**src/rtl/cond_unit_pkg.sv**
```systemverilog
// cond_unit_pkg: condition codes and flag bit positions shared by the condition unit.
package cond_pkg;
  typedef enum logic [3:0] {
    COND_EQ = 4'b0000,
    COND_NE = 4'b0001,
    COND_CS = 4'b0010,
    COND_CC = 4'b0011,
    COND_MI = 4'b0100,
    COND_PL = 4'b0101,
    COND_VS = 4'b0110,
    COND_VC = 4'b0111,
    COND_HI = 4'b1000,
    COND_LS = 4'b1001,
    COND_GE = 4'b1010,
    COND_LT = 4'b1011,
    COND_GT = 4'b1100,
    COND_LE = 4'b1101,
    COND_AL = 4'b1110,
    COND_NV = 4'b1111
  } cond_e;
  localparam int FLAG_N = 0;
  localparam int FLAG_Z = 1;
  localparam int FLAG_C = 2;
  localparam int FLAG_V = 3;
  localparam int FLAGW_NZ = 1;
  localparam int FLAGW_CV = 0;
endpackage

```
**src/rtl/cond_unit_if.sv**
```systemverilog
// cond_unit_if: decoder/ALU-facing signals of the condition unit.
interface cond_unit_if;
  logic [3:0] ALUFlags;
  logic [3:0] Cond;
  logic [1:0] FlagW;
  logic       PCS;
  logic       RegW;
  logic       MemW;
  logic       InstrValid;
  logic       Stall;
  logic       PCSrc;
  logic       RegWrite;
  logic       MemWrite;
  logic [3:0] Flags;
  logic       CondEx;
  logic       CondExReg;
  modport master (
    output ALUFlags, Cond, FlagW, PCS, RegW, MemW, InstrValid, Stall,
    input  PCSrc, RegWrite, MemWrite, Flags, CondEx, CondExReg
  );
  modport slave (
    input  ALUFlags, Cond, FlagW, PCS, RegW, MemW, InstrValid, Stall,
    output PCSrc, RegWrite, MemWrite, Flags, CondEx, CondExReg
  );
endinterface

```
**src/rtl/cond_unit_check.sv**
```systemverilog
// cond_check: combinational decode of the 4-bit condition field against stored flags.
module cond_check
  import cond_pkg::*;
(
  input  logic [3:0] i_cond,
  input  logic [3:0] i_flags,
  output logic       o_cond_ex
);
  logic w_n, w_z, w_c, w_v, w_ge;
  assign w_n  = i_flags[FLAG_N];
  assign w_z  = i_flags[FLAG_Z];
  assign w_c  = i_flags[FLAG_C];
  assign w_v  = i_flags[FLAG_V];
  assign w_ge = (w_n == w_v);
  always_comb begin
    o_cond_ex = 1'b1;
    unique case (cond_e'(i_cond))
      COND_EQ: o_cond_ex = w_z;
      COND_NE: o_cond_ex = ~w_z;
      COND_CS: o_cond_ex = w_c;
      COND_CC: o_cond_ex = ~w_c;
      COND_MI: o_cond_ex = w_n;
      COND_PL: o_cond_ex = ~w_n;
      COND_VS: o_cond_ex = w_v;
      COND_VC: o_cond_ex = ~w_v;
      COND_HI: o_cond_ex = w_c & ~w_z;
      COND_LS: o_cond_ex = ~w_c | w_z;
      COND_GE: o_cond_ex = w_ge;
      COND_LT: o_cond_ex = ~w_ge;
      COND_GT: o_cond_ex = ~w_z & w_ge;
      COND_LE: o_cond_ex = w_z | ~w_ge;
      COND_AL: o_cond_ex = 1'b1;
      COND_NV: o_cond_ex = 1'b1;
    endcase
  end
endmodule

```
**src/rtl/cond_unit.sv**
```systemverilog
// cond_unit: architectural NZCV register, condition evaluation and write-strobe gating.
module cond_unit
  import cond_pkg::*;
#(
  parameter logic [3:0] RESET_FLAGS = 4'b0000
) (
  input logic        clk,
  input logic        reset,
  cond_unit_if.slave bus
);
  logic [3:0] r_flags;
  logic       r_cond_ex;
  logic       w_cond_ex;
  logic       w_go;
  cond_check u_check (
    .i_cond    (bus.Cond),
    .i_flags   (r_flags),
    .o_cond_ex (w_cond_ex)
  );
  assign w_go = w_cond_ex & bus.InstrValid & ~bus.Stall & ~reset;
  always_ff @(posedge clk) begin
    if (reset) begin
      r_flags   <= RESET_FLAGS;
      r_cond_ex <= 1'b0;
    end else begin
      if (w_go && bus.FlagW[FLAGW_NZ]) begin
        r_flags[FLAG_N] <= bus.ALUFlags[FLAG_N];
        r_flags[FLAG_Z] <= bus.ALUFlags[FLAG_Z];
      end
      if (w_go && bus.FlagW[FLAGW_CV]) begin
        r_flags[FLAG_C] <= bus.ALUFlags[FLAG_C];
        r_flags[FLAG_V] <= bus.ALUFlags[FLAG_V];
      end
      if (!bus.Stall) r_cond_ex <= w_cond_ex & bus.InstrValid;
    end
  end
  assign bus.PCSrc     = bus.PCS  & w_go;
  assign bus.RegWrite  = bus.RegW & w_go;
  assign bus.MemWrite  = bus.MemW & w_go;
  assign bus.Flags     = r_flags;
  assign bus.CondEx    = w_cond_ex;
  assign bus.CondExReg = r_cond_ex;
endmodule

```
**src/flat_wrapper.sv**
```systemverilog
// flat-port wrapper written by rule: the top's interface ports become plain ports
module cond_unit_flat import cond_pkg::*;
#(
  parameter logic [3:0] RESET_FLAGS = 4'b0000
)
  (clk, reset, bus_ALUFlags, bus_Cond, bus_FlagW, bus_PCS, bus_RegW, bus_MemW, bus_InstrValid, bus_Stall, bus_PCSrc, bus_RegWrite, bus_MemWrite, bus_Flags, bus_CondEx, bus_CondExReg);
  cond_unit_if bus_i ();
  input logic clk;
  input logic reset;
  input wire logic [$bits(bus_i.ALUFlags)-1:0] bus_ALUFlags;
  input wire logic [$bits(bus_i.Cond)-1:0] bus_Cond;
  input wire logic [$bits(bus_i.FlagW)-1:0] bus_FlagW;
  input wire logic [$bits(bus_i.PCS)-1:0] bus_PCS;
  input wire logic [$bits(bus_i.RegW)-1:0] bus_RegW;
  input wire logic [$bits(bus_i.MemW)-1:0] bus_MemW;
  input wire logic [$bits(bus_i.InstrValid)-1:0] bus_InstrValid;
  input wire logic [$bits(bus_i.Stall)-1:0] bus_Stall;
  output wire logic [$bits(bus_i.PCSrc)-1:0] bus_PCSrc;
  output wire logic [$bits(bus_i.RegWrite)-1:0] bus_RegWrite;
  output wire logic [$bits(bus_i.MemWrite)-1:0] bus_MemWrite;
  output wire logic [$bits(bus_i.Flags)-1:0] bus_Flags;
  output wire logic [$bits(bus_i.CondEx)-1:0] bus_CondEx;
  output wire logic [$bits(bus_i.CondExReg)-1:0] bus_CondExReg;
  assign bus_i.ALUFlags = bus_ALUFlags;
  assign bus_i.Cond = bus_Cond;
  assign bus_i.FlagW = bus_FlagW;
  assign bus_i.PCS = bus_PCS;
  assign bus_i.RegW = bus_RegW;
  assign bus_i.MemW = bus_MemW;
  assign bus_i.InstrValid = bus_InstrValid;
  assign bus_i.Stall = bus_Stall;
  assign bus_PCSrc = bus_i.PCSrc;
  assign bus_RegWrite = bus_i.RegWrite;
  assign bus_MemWrite = bus_i.MemWrite;
  assign bus_Flags = bus_i.Flags;
  assign bus_CondEx = bus_i.CondEx;
  assign bus_CondExReg = bus_i.CondExReg;
  cond_unit #(.RESET_FLAGS(RESET_FLAGS)) u_core (.clk(clk), .reset(reset), .bus(bus_i));
endmodule
```
**config.mk**
```make
export PLATFORM = ihp-sg13g2
export DESIGN_NAME = cond_unit_flat
export DESIGN_NICKNAME = d
export VERILOG_FILES = /design/src/rtl/cond_unit_pkg.sv /design/src/rtl/cond_unit_if.sv /design/src/rtl/cond_unit_check.sv /design/src/rtl/cond_unit.sv /design/src/flat_wrapper.sv
export SDC_FILE = /design/constraint.sdc
export NUM_CORES = 1
export LEC_CHECK = 0
export BUFFER_PORTS_ARGS = -buffer_cell sg13g2_buf_1
export CAP_MARGIN = 20
export CORE_AREA = 20 20 83 86
export DETAILED_ROUTE_END_ITERATION = 16
export DIE_AREA = 0 0 103 106
export SLEW_MARGIN = 20
export SYNTH_ARGS = -nofsm -noshare
export SYNTH_HDL_FRONTEND = slang
export SYNTH_SLANG_ARGS = --single-unit
export TNS_END_PERCENT = 5
```
**constraint.sdc**
```tcl
create_clock -name clk -period 2.39 [get_ports clk]
set_input_delay 0.3585 -clock clk [delete_from_list [all_inputs] [get_ports clk]]
set_output_delay 0.3585 -clock clk [all_outputs]
set_load 0.02 [all_outputs]
```
**ihp-sg13g2_excerpts/config.mk**
```make
# Excerpt of ihp-sg13g2/config.mk
# The design's config.mk overrides what is set with ?=.
export DONT_USE_CELLS += \
sg13g2_lgcp_1 \
sg13g2_sighold \
sg13g2_slgcp_1 \
sg13g2_dfrbp_2
export IO_PLACER_V ?= Metal2
export IO_PLACER_H ?= Metal3
export CORE_MARGIN ?= 17.5
export PLACE_DENSITY ?= 0.65
export MIN_ROUTING_LAYER    ?= Metal2
export MAX_ROUTING_LAYER    ?= Metal5
```
**ihp-sg13g2_excerpts/tech.lef**
```lef
# Excerpt of ihp-sg13g2/lef/sg13g2_tech.lef
LAYER Metal1
  TYPE ROUTING ;
  DIRECTION HORIZONTAL ;
  PITCH 0.42 ;
  WIDTH 0.16 ;
END Metal1
LAYER Metal2
  TYPE ROUTING ;
  DIRECTION VERTICAL ;
  PITCH 0.48 ;
  WIDTH 0.20 ;
END Metal2
LAYER Metal3
  TYPE ROUTING ;
  DIRECTION HORIZONTAL ;
  PITCH 0.42 ;
  WIDTH 0.20 ;
END Metal3
LAYER Metal4
  TYPE ROUTING ;
  DIRECTION VERTICAL ;
  PITCH 0.48 ;
  WIDTH 0.20 ;
END Metal4
LAYER Metal5
  TYPE ROUTING ;
  DIRECTION HORIZONTAL ;
  PITCH 0.42 ;
  WIDTH 0.20 ;
END Metal5
# Excerpt of ihp-sg13g2/lef/sg13g2_stdcell.lef
SITE CoreSite
  CLASS CORE ;
  SIZE 0.48 BY 3.78 ;
END CoreSite
```
**ihp-sg13g2_excerpts/setRC.tcl**
```tcl
# Excerpt of ihp-sg13g2/setRC.tcl
# Resistance in kohm and capacitance in pF, per um of wire. Final timing uses extracted values instead.
set_layer_rc -layer Metal2 -resistance 2.53519E-03 -capacitance 1.69121E-04
set_layer_rc -layer Metal3 -resistance 1.54329E-03 -capacitance 1.82832E-04
set_layer_rc -layer Metal4 -resistance 6.31424E-04 -capacitance 1.66454E-04
set_layer_rc -layer Metal5 -resistance 6.84051E-04 -capacitance 8.57431E-05
set_wire_rc -signal -resistance 2.07259E-03 -capacitance 1.73072E-04
set_wire_rc -clock -resistance 2.48603E-03 -capacitance 1.44812E-04
```
**ihp-sg13g2_excerpts/cells.lib**
```liberty
/* Excerpt of the cell library that the flow read, with its values unchanged. It holds, for a
   selection of cell families, the type with the most total area after synthesis (run 1). It also
   covers part of the worst setup path after synthesis (run 1). Some of that path's arcs have their
   delay table, in full. Where several tables fit an arc's edges, the slowest sets its delay; tables
   that set no delay on this path are left out. Everything else is left out. */
/* ihp-sg13g2/lib/sg13g2_stdcell_typ_1p20V_25C.lib */
library (sg13g2_stdcell_typ_1p20V_25C) {
  delay_model : table_lookup;
  capacitive_load_unit (1,pf);
  leakage_power_unit : "1pW";
  time_unit : "1ns";
  voltage_unit : "1V";
  nom_temperature : 25;
  nom_voltage : 1.2;
  operating_conditions (sg13g2_stdcell_typ_1p20V_25C) {
    process : 1;
    temperature : 25;
    voltage : 1.2;
  }
  lu_table_template (TIMING_DELAY_7x7ds1) {
    variable_1 : input_net_transition;
    variable_2 : total_output_net_capacitance;
  }
  cell (sg13g2_a221oi_1) {
    area : 14.5152;
    pin (Y) {
      direction : "output";
      function : "!((A1*A2)+(B1*B2)+C1)";
      timing () {
        related_pin : "B2";
        timing_sense : negative_unate;
        timing_type : combinational;
        when : "(A1 * !A2 * B1 * !C1)";
        cell_fall (TIMING_DELAY_7x7ds1) {
          index_1 ("0.0186, 0.0966, 0.174, 0.3294, 0.6408, 1.263, 2.5074");
          index_2 ("0.001, 0.0234, 0.039, 0.0648, 0.108, 0.18, 0.3");
          values ( \
            "0.0498867, 0.144557, 0.208951, 0.315094, 0.492748, 0.787983, 1.27972", \
            "0.0800068, 0.18212, 0.247017, 0.353326, 0.530963, 0.826473, 1.31815", \
            "0.100425, 0.214726, 0.282057, 0.389489, 0.567224, 0.862767, 1.35506", \
            "0.129374, 0.268733, 0.343758, 0.457696, 0.638548, 0.934714, 1.42675", \
            "0.1694, 0.353987, 0.444873, 0.575019, 0.771857, 1.07811, 1.5724", \
            "0.220905, 0.479876, 0.597688, 0.762222, 0.994104, 1.3355, 1.85523", \
            "0.286116, 0.650508, 0.818112, 1.03769, 1.33628, 1.75066, 2.34459" \
          );
        }
      }
    }
    pin (A1) {
      direction : "input";
      capacitance : 0.00296655;
    }
    pin (A2) {
      direction : "input";
      capacitance : 0.00300247;
    }
    pin (B1) {
      direction : "input";
      capacitance : 0.00292453;
    }
    pin (B2) {
      direction : "input";
      capacitance : 0.00302059;
    }
    pin (C1) {
      direction : "input";
      capacitance : 0.0028559;
    }
  }
  cell (sg13g2_and2_1) {
    area : 9.072;
    pin (X) {
      direction : "output";
      function : "(A*B)";
      timing () {
        related_pin : "B";
        timing_sense : positive_unate;
        timing_type : combinational;
        cell_rise (TIMING_DELAY_7x7ds1) {
          index_1 ("0.0186, 0.0966, 0.174, 0.3294, 0.6408, 1.263, 2.5074");
          index_2 ("0.001, 0.0234, 0.039, 0.0648, 0.108, 0.18, 0.3");
          values ( \
            "0.0708644, 0.139707, 0.183297, 0.254913, 0.374553, 0.573992, 0.906072", \
            "0.101782, 0.171414, 0.21506, 0.286705, 0.406499, 0.60576, 0.938076", \
            "0.12286, 0.19369, 0.237393, 0.309169, 0.428788, 0.628273, 0.960245", \
            "0.153264, 0.226618, 0.270243, 0.341977, 0.461873, 0.661303, 0.993491", \
            "0.194895, 0.275986, 0.319144, 0.390797, 0.510158, 0.709518, 1.04161", \
            "0.249501, 0.343695, 0.388548, 0.460117, 0.57928, 0.778562, 1.11102", \
            "0.321032, 0.436225, 0.485923, 0.559083, 0.679413, 0.879465, 1.2122" \
          );
        }
      }
    }
    pin (A) {
      direction : "input";
      capacitance : 0.00254256;
    }
    pin (B) {
      direction : "input";
      capacitance : 0.00253612;
    }
  }
  cell (sg13g2_dfrbpq_1) {
    area : 48.9888;
    cell_leakage_power : 510.516;
    pin (Q) {
      direction : "output";
      function : "IQ";
    }
    pin (CLK) {
      direction : "input";
      capacitance : 0.00276968;
    }
    pin (D) {
      direction : "input";
      capacitance : 0.00141962;
    }
    pin (RESET_B) {
      direction : "input";
      capacitance : 0.00508666;
    }
    ff (IQ,IQN) {
      clear : "RESET_B'";
      clocked_on : "CLK";
      next_state : "D";
    }
  }
  cell (sg13g2_mux2_2) {
    area : 19.9584;
    cell_leakage_power : 309.292;
    pin (X) {
      direction : "output";
      function : "(!S*A0)+(S*A1)";
    }
    pin (A0) {
      direction : "input";
      capacitance : 0.00277208;
    }
    pin (A1) {
      direction : "input";
      capacitance : 0.00287527;
    }
    pin (S) {
      direction : "input";
      capacitance : 0.00504218;
    }
  }
  cell (sg13g2_nand2b_1) {
    area : 9.072;
    pin (Y) {
      direction : "output";
      function : "!(!A_N*B)";
      timing () {
        related_pin : "A_N";
        timing_sense : positive_unate;
        timing_type : combinational;
        cell_fall (TIMING_DELAY_7x7ds1) {
          index_1 ("0.0186, 0.0966, 0.174, 0.3294, 0.6408, 1.263, 2.5074");
          index_2 ("0.001, 0.0234, 0.039, 0.0648, 0.108, 0.18, 0.3");
          values ( \
            "0.0626503, 0.158686, 0.222765, 0.32854, 0.505194, 0.799829, 1.29049", \
            "0.0948581, 0.191487, 0.25572, 0.361616, 0.538731, 0.83314, 1.32399", \
            "0.11484, 0.211766, 0.276001, 0.381948, 0.558875, 0.853438, 1.34449", \
            "0.142651, 0.240671, 0.305152, 0.411212, 0.588038, 0.882696, 1.37386", \
            "0.179495, 0.280579, 0.34457, 0.450354, 0.627321, 0.922105, 1.41301", \
            "0.224471, 0.333789, 0.397423, 0.502937, 0.67897, 0.973889, 1.46451", \
            "0.27708, 0.403655, 0.467955, 0.573956, 0.750569, 1.04411, 1.53455" \
          );
        }
      }
    }
    pin (A_N) {
      direction : "input";
      capacitance : 0.00224218;
    }
    pin (B) {
      direction : "input";
      capacitance : 0.00302537;
    }
  }
  cell (sg13g2_nand3b_1) {
    area : 12.7008;
    cell_leakage_power : 134.524;
    pin (Y) {
      direction : "output";
      function : "!(!A_N*B*C)";
    }
    pin (A_N) {
      direction : "input";
      capacitance : 0.00222256;
    }
    pin (B) {
      direction : "input";
      capacitance : 0.00297309;
    }
    pin (C) {
      direction : "input";
      capacitance : 0.00298984;
    }
  }
  cell (sg13g2_nor2b_1) {
    area : 9.072;
    cell_leakage_power : 130.258;
    pin (Y) {
      direction : "output";
      function : "!(A+!B_N)";
    }
    pin (A) {
      direction : "input";
      capacitance : 0.00292348;
    }
    pin (B_N) {
      direction : "input";
      capacitance : 0.00226593;
    }
  }
}
```
# After elaboration in Yosys (flattened, before gate mapping)
# Index checks and enable logic that the tools add are counted.
dict set report classes {
  n_eq_ne 16
  muxes 1
  n_bitwise 17
  reduce_logical 4
}
# op n
set op_table {}
lappend op_table {{4-bit == test (second input constant)} 8}
lappend op_table {{4-bit by 3-bit == test with 1-bit output (second input constant)} 4}
lappend op_table {{1-bit case mux with 15 select lines} 1}
lappend op_table {{1-bit bitwise AND} 8}
lappend op_table {{4-bit by 2-bit == test with 1-bit output (second input constant)} 2}
lappend op_table {{1-bit inverter} 7}
lappend op_table {{4-bit by 1-bit == test with 1-bit output (second input constant)} 1}
lappend op_table {{4-bit logical NOT} 1}
lappend op_table {{1-bit logical AND} 2}
lappend op_table {{1-bit bitwise OR} 2}
lappend op_table {{2-bit OR reduction} 1}
lappend op_table {{1-bit == test} 1}
dict set report word_totals {
  regBits 5
  inputBits 17
  output_inout_bits 9
  word_cells 41
}

# Logic depth before layout (Yosys ltp)
# Gate-level depths: netlist (run 1).
dict set report logic_depth {
  word_depth 8
  mapped_depth 6
  ltp_nobuf 6
}

# By module
# From an unflattened synthesis (run 1), not the netlist that was laid out.
dict set report unflattened {
  hier_cells 51
  area_unflattened_um2 743.9
}
# mod instances cells_each area_each_um2 seq_area_each_um2
set modules_own_cells {}
lappend modules_own_cells {cond_unit 1 29 499.0 244.9}
lappend modules_own_cells {cond_check 1 22 244.9 0.0}

# Least setup slack after synthesis (run 1)
# OpenSTA, ideal clock, no wires.
dict set report synth_path {
  path_type {input-to-output}
  startpoint {input port bus_Cond[2]}
  endpoint {output port bus_MemWrite}
  t_arrival_ps 1167
  t_required_ps 2032
  path_slack_ps 865
  stages 6
  path_buffers 0
  path_cell_list {nand2b_1 or4_1 nand4_1 a221oi_1 nor4_1 and2_1}
}
dict set report synth_via {
  elab_chain_len 7
  elab_cells_between_ends 22
  cone_classes {15 x eq/ne; 1 x mux; 4 x bitwise; 2 x reduce/logical}
}
# element line
set synth_lines {}
lappend synth_lines {{start: declaration} flat_wrapper.sv:11} ;# input wire logic [$bits(bus_i.Cond)-1:0] bus_Cond;
lappend synth_lines {{4-bit == test} cond_unit_check.sv:17} ;# unique case (cond_e'(i_cond))
lappend synth_lines {{2-bit OR reduction (no line)} --}
lappend synth_lines {{1-bit case mux with 15 select lines (*)} cond_unit_check.sv:17}
lappend synth_lines {{1-bit bitwise AND (*) (3 in a row)} cond_unit.sv:20} ;# assign w_go = w_cond_ex & bus.InstrValid & ~bus.Stall & ~reset;
lappend synth_lines {{1-bit bitwise AND (*)} cond_unit.sv:39} ;# assign bus.MemWrite = bus.MemW & w_go;
lappend synth_lines {{end: declaration} flat_wrapper.sv:20} ;# output wire logic [$bits(bus_i.MemWrite)-1:0] bus_MemWrite;
# Mark *: on every way between the ends. The rest lies on a longest branch, timed or not.

# Worst setup path after layout (run 1)
dict set report layout_path {
  startpoint {input port bus_Cond[1]}
  endpoint {output port bus_PCSrc}
}
dict set report layout_via {
  elab_chain_len 7
  elab_cells_between_ends 22
  cone_classes {15 x eq/ne; 1 x mux; 4 x bitwise; 2 x reduce/logical}
}
# element line
set layout_lines {}
lappend layout_lines {{4-bit == test} cond_unit_check.sv:17}
lappend layout_lines {{2-bit OR reduction (no line)} --}
lappend layout_lines {{1-bit case mux with 15 select lines (*)} cond_unit_check.sv:17}
lappend layout_lines {{1-bit bitwise AND (*) (3 in a row)} cond_unit.sv:20}
lappend layout_lines {{1-bit bitwise AND (*)} cond_unit.sv:37} ;# assign bus.PCSrc = bus.PCS & w_go;
lappend layout_lines {{end: declaration} flat_wrapper.sv:18} ;# output wire logic [$bits(bus_i.PCSrc)-1:0] bus_PCSrc;
# Marked as above.

# The excerpt's cells in the synthesized netlist (run 1)
# cell_type n total_area_um2
set synth_cell_usage {}
lappend synth_cell_usage {dfrbpq_1 5 244.9}
lappend synth_cell_usage {mux2_2 4 79.8}
lappend synth_cell_usage {nor2b_1 6 54.4}
lappend synth_cell_usage {nand3b_1 4 50.8}
lappend synth_cell_usage {and2_1 3 27.2}
lappend synth_cell_usage {nand2b_1 2 18.1}
lappend synth_cell_usage {a221oi_1 1 14.5}
lappend synth_cell_usage {{types not in the excerpt (13)} 22 228.6}
lappend synth_cell_usage {total 47 718.5}

# Worst setup path after synthesis (run 1), arc by arc
# OpenSTA, ideal clock, no wires.
dict set report synth_path_start {
  path_type {input-to-output}
  input_arrival_ns 0.3585
}
# cell_type pins edge_in_out input_transition_ns load_cap_pF arc_delay_ns t_out_ns
set synth_path_arcs {}
lappend synth_path_arcs {nand2b_1 {A_N -> Y} {fall -> fall} 0.0000 0.0080 0.0850 0.4434}
lappend synth_path_arcs {or4_1 {D -> X} {fall -> fall} 0.0601 0.0029 0.1619 0.6054}
lappend synth_path_arcs {nand4_1 {C -> Y} {fall -> rise} 0.0420 0.0031 0.0492 0.6545}
lappend synth_path_arcs {a221oi_1 {B2 -> Y} {rise -> fall} 0.0457 0.0117 0.1068 0.7613}
lappend synth_path_arcs {nor4_1 {D -> Y} {fall -> rise} 0.1145 0.0100 0.2100 0.9714}
lappend synth_path_arcs {and2_1 {B -> X} {rise -> rise} 0.2337 0.0200 0.1954 1.1668}
dict set report synth_capture {
  t_arrival_ns 1.1668
  t_required_ns 2.0315
  path_slack_ns 0.8647
}

==> implementation parameters, run 1 <==
Parameter                              Value

Outcome
  Result of the run ... complete, no violations

Floorplanning
  Die Span X ... slightly above 100 µm
  Chip height ... around 110 µm
  Die area ... 10,900 µm²
  Core area ... between 3000 and 4000 µm²
  Number of placement rows ... 16
  Effective utilization at floorplan ... 0.190
  Number of primary I/O pins ... 26
  Tapcells ... 0

Timing
  Hold violation count in the final report ... 0
  Achievable Freq ... 0.542 GHz
  Worst Clk Skew ... roughly 1.6 ps
  Transition time at the pin with the least slew margin ... 306 ps
  Setup Total Neg Slack ... 0 ps
  Worst Hold Slack ... roughly 320 ps
  Max_slew headroom ... 0.878
  Final critical-path required period ... 1840 ps
  Final-report setup violation count ... 0
  Number of pins exceeding their max-slew limit in the final report ... 0
  Ratio of final minimum period to clock period ... 0.772
  Setup repair after global routing missed its margin ... no
  Max-fanout violation count ... 0

Critical path
  Sort of element at the start of the critical path ... primary input
  Required time reported for the critical path endpoint ... 2030 ps
  Critical-path maximum fanout ... 4
  Capturing element type of the critical path ... output port
  Data arrival time of the worst path ... 1490 ps
  Type of the worst setup path ... in2out

Routing
  Total length of routed Metal3 wires ... 1.07 mm
  DRT iter0 DRCs ... 33
  Number of nets with antenna violations after routing ... 0
  WL final ... 1.80 mm
  Routed Metal2 length ... 684 µm
  Number of vias after detailed routing ... 397
  Metal4 Routed Length ... ~43 µm
  Routed wire length per instance ... around 22 µm
  Vias per inst ... 4.96
  Residual DRC ... 0
  First-pass detailed-route iteration total ... 4

Layout
  Fraction of final layout cells with drive strength greater than 1 ... 0.0875
  Antenna diode count ... 0
  Syn-to-layout area delta ... 33.8%
  Most used cells in the layout excluding fill and tap cells ... 25 x sg13g2_buf_1, 6 x sg13g2_nor2b_1
  Number of nets in the layout ... 98
  Most frequent standard cell in the layout excluding fill and tap cells ... sg13g2_buf_1

Clock tree
  Later-pin clock latency in the skew report ... around 140 ps
  CTS clk-pin slew, worst paths ... 40 ps
  Maximum level of the CTS H-tree ... 1
  Post-CTS Setup Bufs ... 0
  TritonCTS Buffers ... 3
  Number of sinks on the clock net ... 5
  Cell at the root of the clock tree ... sg13g2_buf_2
  Cts hold-fix bufs ... 0
  CTS max path bufs ... 2
  Clock tree from TritonCTS ... built
  Count of cells resized by post-cts repair ... 0

Logic synthesis
  Simple-Gate Fraction of Synth Area ... 0.333
  Area fraction in compound gates after synthesis ... 0.0606
  Post-synth top area share ... 0.341
  Post-synthesis cell type with the largest combined area ... sg13g2_dfrbpq_1
  Number of distinct library cell variants in the gate-level netlist after synthesis ... 20
  Dominant combinational cell family by area after synthesis ... simple AND/OR/NAND/NOR gates
  Number of synthesis warnings ... 1
  XOR/XNOR share of the synthesized area ... 0.0606
  Number of cells produced by synthesis ... 47
  Multiplexer area fraction after synthesis ... 0.164
  Cell Area, Synth ... 719 µm²
  Largest cells by area after synthesis ... sg13g2_dfrbpq_1 34%, sg13g2_mux2_2 11%, sg13g2_nor2b_1 7.6%, sg13g2_nand3b_1 7.1%, sg13g2_mux4_1 5.3%
  Post-synthesis area per instance ... approximately 15 µm²
  Flop and latch count out of synthesis ... 5
  Sequential fraction of the synthesis area ... 0.341

Min path
  Kind of path behind the tightest hold check ... reg2reg

Global routing
  All-Layer GR Usage ... 0.0251
  Global-route wire length before repair ... about 2.8 mm
  Antenna violations before repair ... 0
  Gr ovfl total ... 0
  Vias in the first global route ... 430
  Maximum number of pins on one net before global-route repair ... 9

Place
  DPL Wire Length ... between 1.5 and 2 mm
  Final weighted congestion of routability-driven global placement ... just over 0.6
  Number of port buffers ... 25

Power and ir drop
  Areal power density over the cells ... around 210 nW/µm²
  Leakage power of the design ... between 150 and 200 nW
  Maximum vdd drop ... about 1.2 mV

Flow run
  Number of violations of the max-capacitance limit ... 0
-- registers in the layout, indices dropped and copies added, names as in the netlist --
signal / flops
u_core.bus.Flags: 4
u_core.bus.CondExReg: 1
-- critical path: stages --
cell and delay, ps:
sg13g2_buf_1 100, sg13g2_mux4_1 250, sg13g2_xor2_1 80, sg13g2_a221oi_1 170, sg13g2_nor4_1 260, sg13g2_and2_1 150, sg13g2_buf_1 120
-- where the power goes --
group          internal, W  switching (W)
clock network    0.0000259      0.0000214
registers         0.000117     0.00000145
logic            0.0000166      0.0000185
-- cell type report --
cell class,count,area (µm²)
Sequential cell,5,245
Multi-Input combinational cell,37,445
Timing Repair Buffer,25,181
Clock buffer,3,27.2
Tie cell,5,36.3
Fill cell,272,2810
Clock inverter,1,5.44
Inverter,4,21.8
-- kinds of logic (layout without fill, tap and decap cells) --
| logic type | count (synthesis) | after routing |
|---|---|---|
| and+or+nand+nor | 25 | 25 |
| xor gates and xnor gates | 3 | 3 |
| AOI/OAI and AO/OA | 4 | 4 |
| muxes | 5 | 5 |
| other | 1 | 5 |
| buffers and inverters | 4 | 33 |
| DFF | 5 | 5 |
-- synthesized netlist by cell type --
cell type        number
sg13g2_a21oi_1        2
sg13g2_a221oi_1       1
sg13g2_a22oi_1        1
sg13g2_and2_1         3
sg13g2_dfrbpq_1       5
sg13g2_inv_1          4
sg13g2_mux2_2         4
sg13g2_mux4_1         1
sg13g2_nand2_1        1
sg13g2_nand2b_1       2
sg13g2_nand3_1        1
sg13g2_nand3b_1       4
sg13g2_nand4_1        1
sg13g2_nor2_1         5
sg13g2_nor2b_1        6
sg13g2_nor4_1         1
sg13g2_or4_1          1
sg13g2_tiehi          1
sg13g2_xnor2_1        2
sg13g2_xor2_1         1
-- worst paths after layout --
| kind | start | endpoint | slack [ps] | depth (start not counted) |
|---|---|---|---|---|
| worst max-delay path | bus_Cond[1] | bus_PCSrc | 550 | 7 |
| worst min-delay path | u_core.bus.CondExReg | u_core.bus.CondExReg | 320 | 2 |
| worst max register to register | u_core.bus.Flags[0] | u_core.bus.Flags[1] | 1080 | 6 |
| worst min register to register | u_core.bus.CondExReg | u_core.bus.CondExReg | 320 | 2 |
-- layer usage --
layer	global-route usage	vias to the layer above	part of all wire
Metal5	0	-	0
Metal4	0	0	0.024
Metal3	0.0487	11	0.60
Metal2	0.0520	158	0.38
Metal1	-	228	-
-- per-stage QoR --
stage | total power, W | instance area [µm²] | worst slack, ps | util | cells
after floorplan | 0.000139 | 748 | 865 | - | 51
after global placement | 0.000153 | 929 | 599 | 0.246 | 76
after detailed placement | 0.000154 | 929 | 554 | 0.246 | 76
after CTS | 0.000202 | 962 | 546 | 0.255 | 80
after global routing | 0.000210 | 962 | 387 | 0.255 | 80
final | 0.000200 | 962 | 546 | 0.255 | 80
No activity file was read; power rests on OpenSTA's default activity.
==> run 2, diff against run 1 <==
Settings changed: ABC_AREA from default to 1.
Clock period 2.39 ns to 1.88 ns, I/O delays scaled along.
==> implementation parameters, run 2 <==
Parameter                              Value

Clock tree
  Maximum level of the CTS H-tree ... 1 (unchanged)
  TritonCTS Buffers ... 3 (unchanged)
  Post-CTS Setup Bufs ... 0 (unchanged)
  Cts hold-fix bufs ... 0 (unchanged)
  Count of cells resized by post-cts repair ... 0 (unchanged)
  CTS clk-pin slew, worst paths ... 30 ps (about the same)
  Cell at the root of the clock tree ... sg13g2_buf_2
  Number of sinks on the clock net ... 5 (unchanged)
  Later-pin clock latency in the skew report ... 140 ps (about the same)
  Clock tree from TritonCTS ... built
  CTS max path bufs ... 2 (unchanged)

Critical path
  Required time reported for the critical path endpoint ... 1600 ps (-430 ps)
  Type of the worst setup path ... in2out
  Destination of the critical timing path ... bus_MemWrite
  Critical-path maximum fanout ... 8 (+4)
  Stage delay of the slowest cell on the critical path ... 140 ps (-120 ps)
  Data arrival time of the worst path ... 1210 ps (-280 ps)
  Capturing element type of the critical path ... output port
  Reg2reg setup slack ... 800 ps (-280 ps)
  Cell at the slowest stage of the critical path ... sg13g2_buf_1
  Startpoint of the most critical register-to-register path ... u_core.bus.Flags[0]
  Critical Path Stages ... 10 (+3)
  Timing startpoint of the critical path ... bus_Cond[1]
  Sort of element at the start of the critical path ... primary input
  Worst path top cell family by delay ... simple AND/OR/NAND/NOR gates
  Destination of the worst register-to-register timing path ... u_core.bus.Flags[2]
  Crit-path most repeated cell ... sg13g2_nand3_1
  Logic depth of the worst register-to-register path ... 11 (+5)
  Number of buffers and inverters on the critical path ... 3 (+1)
  Cell chain of the critical path ... buf_1, inv_4, nand2_1, nand3_1, nand3_1, nand3_1, nand2_2, nand2_1, nor2b_1, buf_1

Power and ir drop
  Areal power density over the cells ... 242 nW/µm² (+16%)
  Maximum vdd drop ... 2.21 mV (+89%)
  Power Total ... 0.000264 W (+32%)
  Leakage power of the design ... 166 nW (-6.0%)

Outcome
  Result of the run ... complete, no violations

Routing
  Number of vias after detailed routing ... 542 (+37%)
  DRT iter0 DRCs ... 58 (+76%)
  Routed wire length per instance ... 19.1 µm (-15%)
  Residual DRC ... 0 (unchanged)
  Vias per inst ... 5.07 (+2.1%)
  WL final ... 2.04 mm (+13%)
  First-pass detailed-route iteration total ... 4 (unchanged)
  Number of nets with antenna violations after routing ... 0 (unchanged)

Timing
  Hold violation count in the final report ... 0 (unchanged)
  Max-fanout violation count ... 0 (unchanged)
  Achievable Freq ... approximately 0.67 GHz
  Max_slew headroom ... 0.860 (-0.0183)
  Final critical-path required period ... around 1500 ps
  Worst Hold Slack ... 298 ps (-18.6 ps)
  Setup repair after global routing missed its margin ... no
  Number of pins exceeding their max-slew limit in the final report ... 0 (unchanged)
  Worst Clk Skew ... 0.0853 ps (-1.50 ps)
  Setup Total Neg Slack ... 0 ps (unchanged)
  Transition time at the pin with the least slew margin ... 352 ps (+45.8 ps)
  Final-report setup violation count ... 0 (unchanged)
  Ratio of final minimum period to clock period ... 0.792

Logic synthesis
  Number of distinct library cell variants in the gate-level netlist after synthesis ... 17 (-15%)
  Most frequent cells after synthesis ... 16 x sg13g2_nand2_1, 11 x sg13g2_nand3_1, 8 x sg13g2_inv_1
  Sequential fraction of the synthesis area ... 0.289 (-0.0518)
  Number of synthesis warnings ... 1 (unchanged)
  Number of cells produced by synthesis ... 74 (+57%)
  Largest cells by area after synthesis ... sg13g2_dfrbpq_1 29%, sg13g2_nand2_1 14%, sg13g2_nand3_1 12%, sg13g2_nand2_2 7.7%, sg13g2_nor2b_2 6.0%
  Post-synthesis cell type with the largest combined area ... sg13g2_dfrbpq_1
  Flop and latch count out of synthesis ... 5 (unchanged)
  Most numerous cell in the Yosys netlist ... sg13g2_nand2_1
  Main flop type after synthesis ... sg13g2_dfrbpq_1
  Post-synth top area share ... 0.289 (-0.0518)
  Cell Area, Synth ... 847 µm² (+18%)
  Post-synthesis area per instance ... 11.5 µm² (-25%)

Layout
  Flip-flop count of the largest register, all copies and words added ... 4 (unchanged)
  Number of nets in the layout ... 125 (+28%)
  Fraction of final layout cells with drive strength greater than 1 ... 0.178 (+0.0901)
  Antenna diode count ... 0 (unchanged)
  Final Core Density ... 0.289 (+0.0341)
  Syn-to-layout area delta ... 28.7%
  Most frequent standard cell in the layout excluding fill and tap cells ... sg13g2_buf_1
  Most used cells in the layout excluding fill and tap cells ... 25 x sg13g2_buf_1, 16 x sg13g2_nand2_1, 11 x sg13g2_nand3_1, 9 x sg13g2_inv_1, 6 x sg13g2_nand2_2

Floorplanning
  Core area ... 3770 µm² (unchanged)
  Die area ... 10,900 µm² (unchanged)
  Effective utilization at floorplan ... 0.225 (+0.0341)
  Number of placement rows ... 16 (unchanged)
  Die Span X ... 103 µm (unchanged)
  Number of primary I/O pins ... 26 (unchanged)
  Chip height ... 106 µm (unchanged)
  Tapcells ... 0 (unchanged)

Global routing
  All-Layer GR Usage ... 0.0302 (+0.00511)
  Antenna violations before repair ... 0 (unchanged)
  Maximum number of pins on one net before global-route repair ... 9 (unchanged)
  Vias in the first global route ... 621 (+44%)
  Global-route wire length before repair ... 3.54 mm (+27%)
  Gr ovfl total ... 0 (unchanged)

Place
  Number of port buffers ... 25 (unchanged)
  Final weighted congestion of routability-driven global placement ... 0.589 (-2.6%)
  DPL Wire Length ... 1.82 mm (+15%)

Min path
  Hold Crit Depth ... 2 (unchanged)
  Kind of path behind the tightest hold check ... reg2reg

Flow run
  Number of violations of the max-capacitance limit ... 0 (unchanged)
[run 2: cell families (layout without fill, tap and decap cells)]
group	Yosys count	after routing	share of synthesized area
simple gates	54	54	0.582
buf+inv	12	41	0.0985
flops	5	5	0.289
compound gates	2	2	0.0214
other cells	1	5	0.00857
[run 2: worst min path at each step]
stage / slack, ps / from / to
2_1_floorplan: 340 / u_core.bus.CondExReg / u_core.bus.CondExReg
3_3_place_gp: 300 / u_core.bus.CondExReg / u_core.bus.CondExReg
3_5_place_dp: 290 / u_core.bus.CondExReg / u_core.bus.CondExReg
4_1_cts: 310 / u_core.bus.CondExReg / u_core.bus.CondExReg
5_1_grt: 330 / bus_Stall / u_core.bus.CondExReg
6_report: 300 / u_core.bus.CondExReg / u_core.bus.CondExReg
[run 2: worst register-to-register path, stage delays in order (launching register included)]
cell and delay [ps]:
sg13g2_dfrbpq_1 250, sg13g2_inv_4 40, sg13g2_nand2_2 40, sg13g2_nand3_1 120, sg13g2_nand2_2 60, sg13g2_nor2b_2 30
sg13g2_nor2b_2 50, sg13g2_nor2_2 30, sg13g2_nand2_2 70, sg13g2_nand3_1 100, sg13g2_nand2b_1 70, sg13g2_nor2b_2 100
[run 2: report_power, final]
part           internal, W  switching (W)
clock            0.0000328      0.0000266
sequential        0.000148     0.00000210
combinational    0.0000219      0.0000321
total             0.000203      0.0000608
[run 2: through the flow]
stage,cell area (µm²),std cells,setup slack (ps)
final,1090,107,390
after global routing,1090,107,254
after CTS,1090,107,382
after detailed placement,1060,103,408
after global placement,1060,103,449
after floorplan,876,78,612
[run 2: layout make-up]
| type | instances | area [µm²] |
|---|---|---|
| Fill cell | 288 | 2680 |
| Multi-Input combinational cell | 56 | 512 |
| Sequential cell | 5 | 245 |
| Timing Repair Buffer | 25 | 181 |
| Inverter | 12 | 83.5 |
| Tie cell | 5 | 36.3 |
| Clock buffer | 3 | 27.2 |
| Clock inverter | 1 | 5.44 |
[run 2: layer usage]
metal / wire length (µm) / vias to the layer above / global-route usage
Metal1: - / 299 / -
Metal2: 847 / 237 / 0.0639
Metal3: 1170 / 6 / 0.0576
Metal4: 21 / 0 / 0
Metal5: 0 / - / 0
==> run 3, diff against run 2 <==
Clock period 1.88 ns to 1.6 ns, I/O delays scaled along.
==> implementation parameters, run 3 (synthesis results as in run 2) <==
Parameter                              Value

Outcome
  Result of the run ... complete, no violations

Clock tree
  CTS max path bufs ... 2 (unchanged)
  CTS clk-pin slew, worst paths ... 40 ps (about the same)
  Clock tree from TritonCTS ... built
  Post-CTS Setup Bufs ... 0 (unchanged)
  Number of sinks on the clock net ... 5 (unchanged)
  Cell at the root of the clock tree ... sg13g2_buf_2
  Cts hold-fix bufs ... 0 (unchanged)
  Count of cells resized by post-cts repair ... 0 (unchanged)
  TritonCTS Buffers ... 3 (unchanged)
  Maximum level of the CTS H-tree ... 1 (unchanged)
  Later-pin clock latency in the skew report ... 140 ps (about the same)

Layout
  Syn-to-layout area delta ... 29.6%
  Number of nets in the layout ... 126 (+0.80%)
  Fraction of final layout cells with drive strength greater than 1 ... 0.176 (-0.00164)
  Most frequent standard cell in the layout excluding fill and tap cells ... sg13g2_buf_1
  Flip-flop count of the largest register, all copies and words added ... 4 (unchanged)
  Antenna diode count ... 0 (unchanged)
  Most used cells in the layout excluding fill and tap cells ... 26 x sg13g2_buf_1, 16 x sg13g2_nand2_1, 11 x sg13g2_nand3_1, 9 x sg13g2_inv_1, 6 x sg13g2_nand2_2

Power and ir drop
  Seq pwr share ... 0.568 (about the same)
  Leakage power of the design ... 171 nW (+2.4%)
  P_int ... 0.000239 W (+18%)
  Net switching power ... 0.0000719 W (+18%)
  Clock network fraction of total power ... 0.225 (about the same)
  Power Total ... 0.000311 W (+18%)
  Comb power frac ... 0.207 (+0.002)
  Switching share of power ... 0.232 (+0.000913)
  Areal power density over the cells ... 283 nW/µm² (+17%)
  Maximum vdd drop ... 2.04 mV (-7.7%)

Global routing
  Gr ovfl total ... 0 (unchanged)
  Metal4 Use GR ... 0 (unchanged)
  Global routing usage on Metal3 ... 0.0563 (-0.00132)
  Most heavily used metal layer in global routing ... Metal2
  Global-route wire length before repair ... 3.64 mm (+3.1%)
  Vias in the first global route ... 618 (-0.48%)
  Maximum number of pins on one net before global-route repair ... 9 (unchanged)
  Antenna violations before repair ... 0 (unchanged)
  All-Layer GR Usage ... 0.0311 (+0.000867)
  Global-route track usage on Metal2 ... 0.0699 (+0.00598)

Critical path
  Critical-path maximum fanout ... 8 (unchanged)
  Worst path top cell family by delay ... simple AND/OR/NAND/NOR gates
  Startpoint of the most critical register-to-register path ... u_core.bus.Flags[0]
  Cell at the slowest stage of the critical path ... sg13g2_dfrbpq_1
  Type of the worst setup path ... reg2out
  Crit-path most repeated cell ... sg13g2_nand2_2
  Cell chain of the critical path ... inv_4, nand2_2, nand3_1, nand2_2, nor2b_2, nor2b_2, nor2_2, nand2_2, nand2_1, nor2b_1, buf_1
  Capturing element type of the critical path ... output port
  Required time reported for the critical path endpoint ... 1360 ps (-240 ps)
  Sort of element at the start of the critical path ... register
  Data arrival time of the worst path ... 1220 ps (about the same)
  Number of buffers and inverters on the critical path ... 2 (-1)
  Stage delay of the slowest cell on the critical path ... 250 ps (+110 ps)
  Timing startpoint of the critical path ... u_core.bus.Flags[0]

Floorplanning
  Core area ... 3770 µm² (unchanged)
  Tapcells ... 0 (unchanged)
  Die Span X ... 103 µm (unchanged)
  Number of placement rows ... 16 (unchanged)
  Effective utilization at floorplan ... 0.225 (unchanged)
  Number of primary I/O pins ... 26 (unchanged)
  Die area ... 10,900 µm² (unchanged)
  Chip height ... 106 µm (unchanged)

Timing
  Worst Clk Skew ... 0.589 ps (+0.504 ps)
  Max-fanout violation count ... 0 (unchanged)
  Setup repair after global routing missed its margin ... no
  Ratio of final minimum period to clock period ... 0.913
  Transition time at the pin with the least slew margin ... 131 ps (-221 ps)
  Final critical-path required period ... 1460 ps
  Achievable Freq ... approximately 0.68 GHz
  Number of pins exceeding their max-slew limit in the final report ... 0 (unchanged)
  Max_slew headroom ... 0.948 (+0.0881)
  Setup Total Neg Slack ... 0 ps (unchanged)
  Final-report setup violation count ... 0 (unchanged)
  Hold violation count in the final report ... 0 (unchanged)

Routing
  Number of vias after detailed routing ... 531 (-2.0%)
  WL final ... 2.11 mm (+3.5%)
  Routed wire length per instance ... 19.5 µm (+2.5%)
  Vias per inst ... 4.92 (-2.9%)
  Number of nets with antenna violations after routing ... 0 (unchanged)
  DRT iter0 DRCs ... 31 (-47%)
  First-pass detailed-route iteration total ... 4 (unchanged)
  Residual DRC ... 0 (unchanged)

Place
  Final weighted congestion of routability-driven global placement ... 0.574 (-2.5%)
  DPL Wire Length ... 1.84 mm (+1.0%)
  Number of port buffers ... 25 (unchanged)

Flow run
  Number of violations of the max-capacitance limit ... 0 (unchanged)

Min path
  Kind of path behind the tightest hold check ... in2reg
  Worst hold start ... bus_Stall
[run 3: routing by layer]
layer	vias up	wire length, µm
Metal5	-	0
Metal4	0	16
Metal3	5	1160
Metal2	227	936
Metal1	299	-
[run 3: path summary, 6_finish.rpt]
check | end | slack [ps] | cells after the start
max reg2reg | u_core.bus.Flags[1] | 490 | 11
min reg2reg | u_core.bus.CondExReg | 300 | 2
max | bus_MemWrite | 140 | 11
min | u_core.bus.CondExReg | 280 | 3
[run 3: layout make-up]
class | instances | area (µm²)
Clock buffer | 3 | 27.2
Clock inverter | 1 | 5.44
Fill cell | 271 | 2680
Inverter | 12 | 83.5
Multi-Input combinational cell | 56 | 512
Sequential cell | 5 | 245
Tie cell | 5 | 36.3
Timing Repair Buffer | 26 | 189
[run 3: worst min-delay path: stages]
cell and delay [ps]:
sg13g2_buf_1 60, sg13g2_nand3_1 50, sg13g2_nand2_1 50
[run 3: through the flow]
step           instance area, µm²  std cells  hold WS (ps)  setup WS (ps)   util
4_1_cts                      1100        108           286            128  0.291
3_5_place_dp                 1070        104           302            191  0.282
6_report                     1100        108           284            138  0.291
2_1_floorplan                 876         78           335            374      -
3_3_place_gp                 1070        104           297            263  0.282
5_1_grt                      1100        108           291           4.14  0.291
[run 3: power by group through the flow]
stage	sequential, W	clock, W	combinational [W]
after floorplan	0.000180	0	0.0000383
after global placement	0.000178	0	0.0000625
after detailed placement	0.000178	0	0.0000635
after CTS	0.000177	0.0000718	0.0000639
after global routing	0.000177	0.0000797	0.0000728
final	0.000177	0.0000698	0.0000643
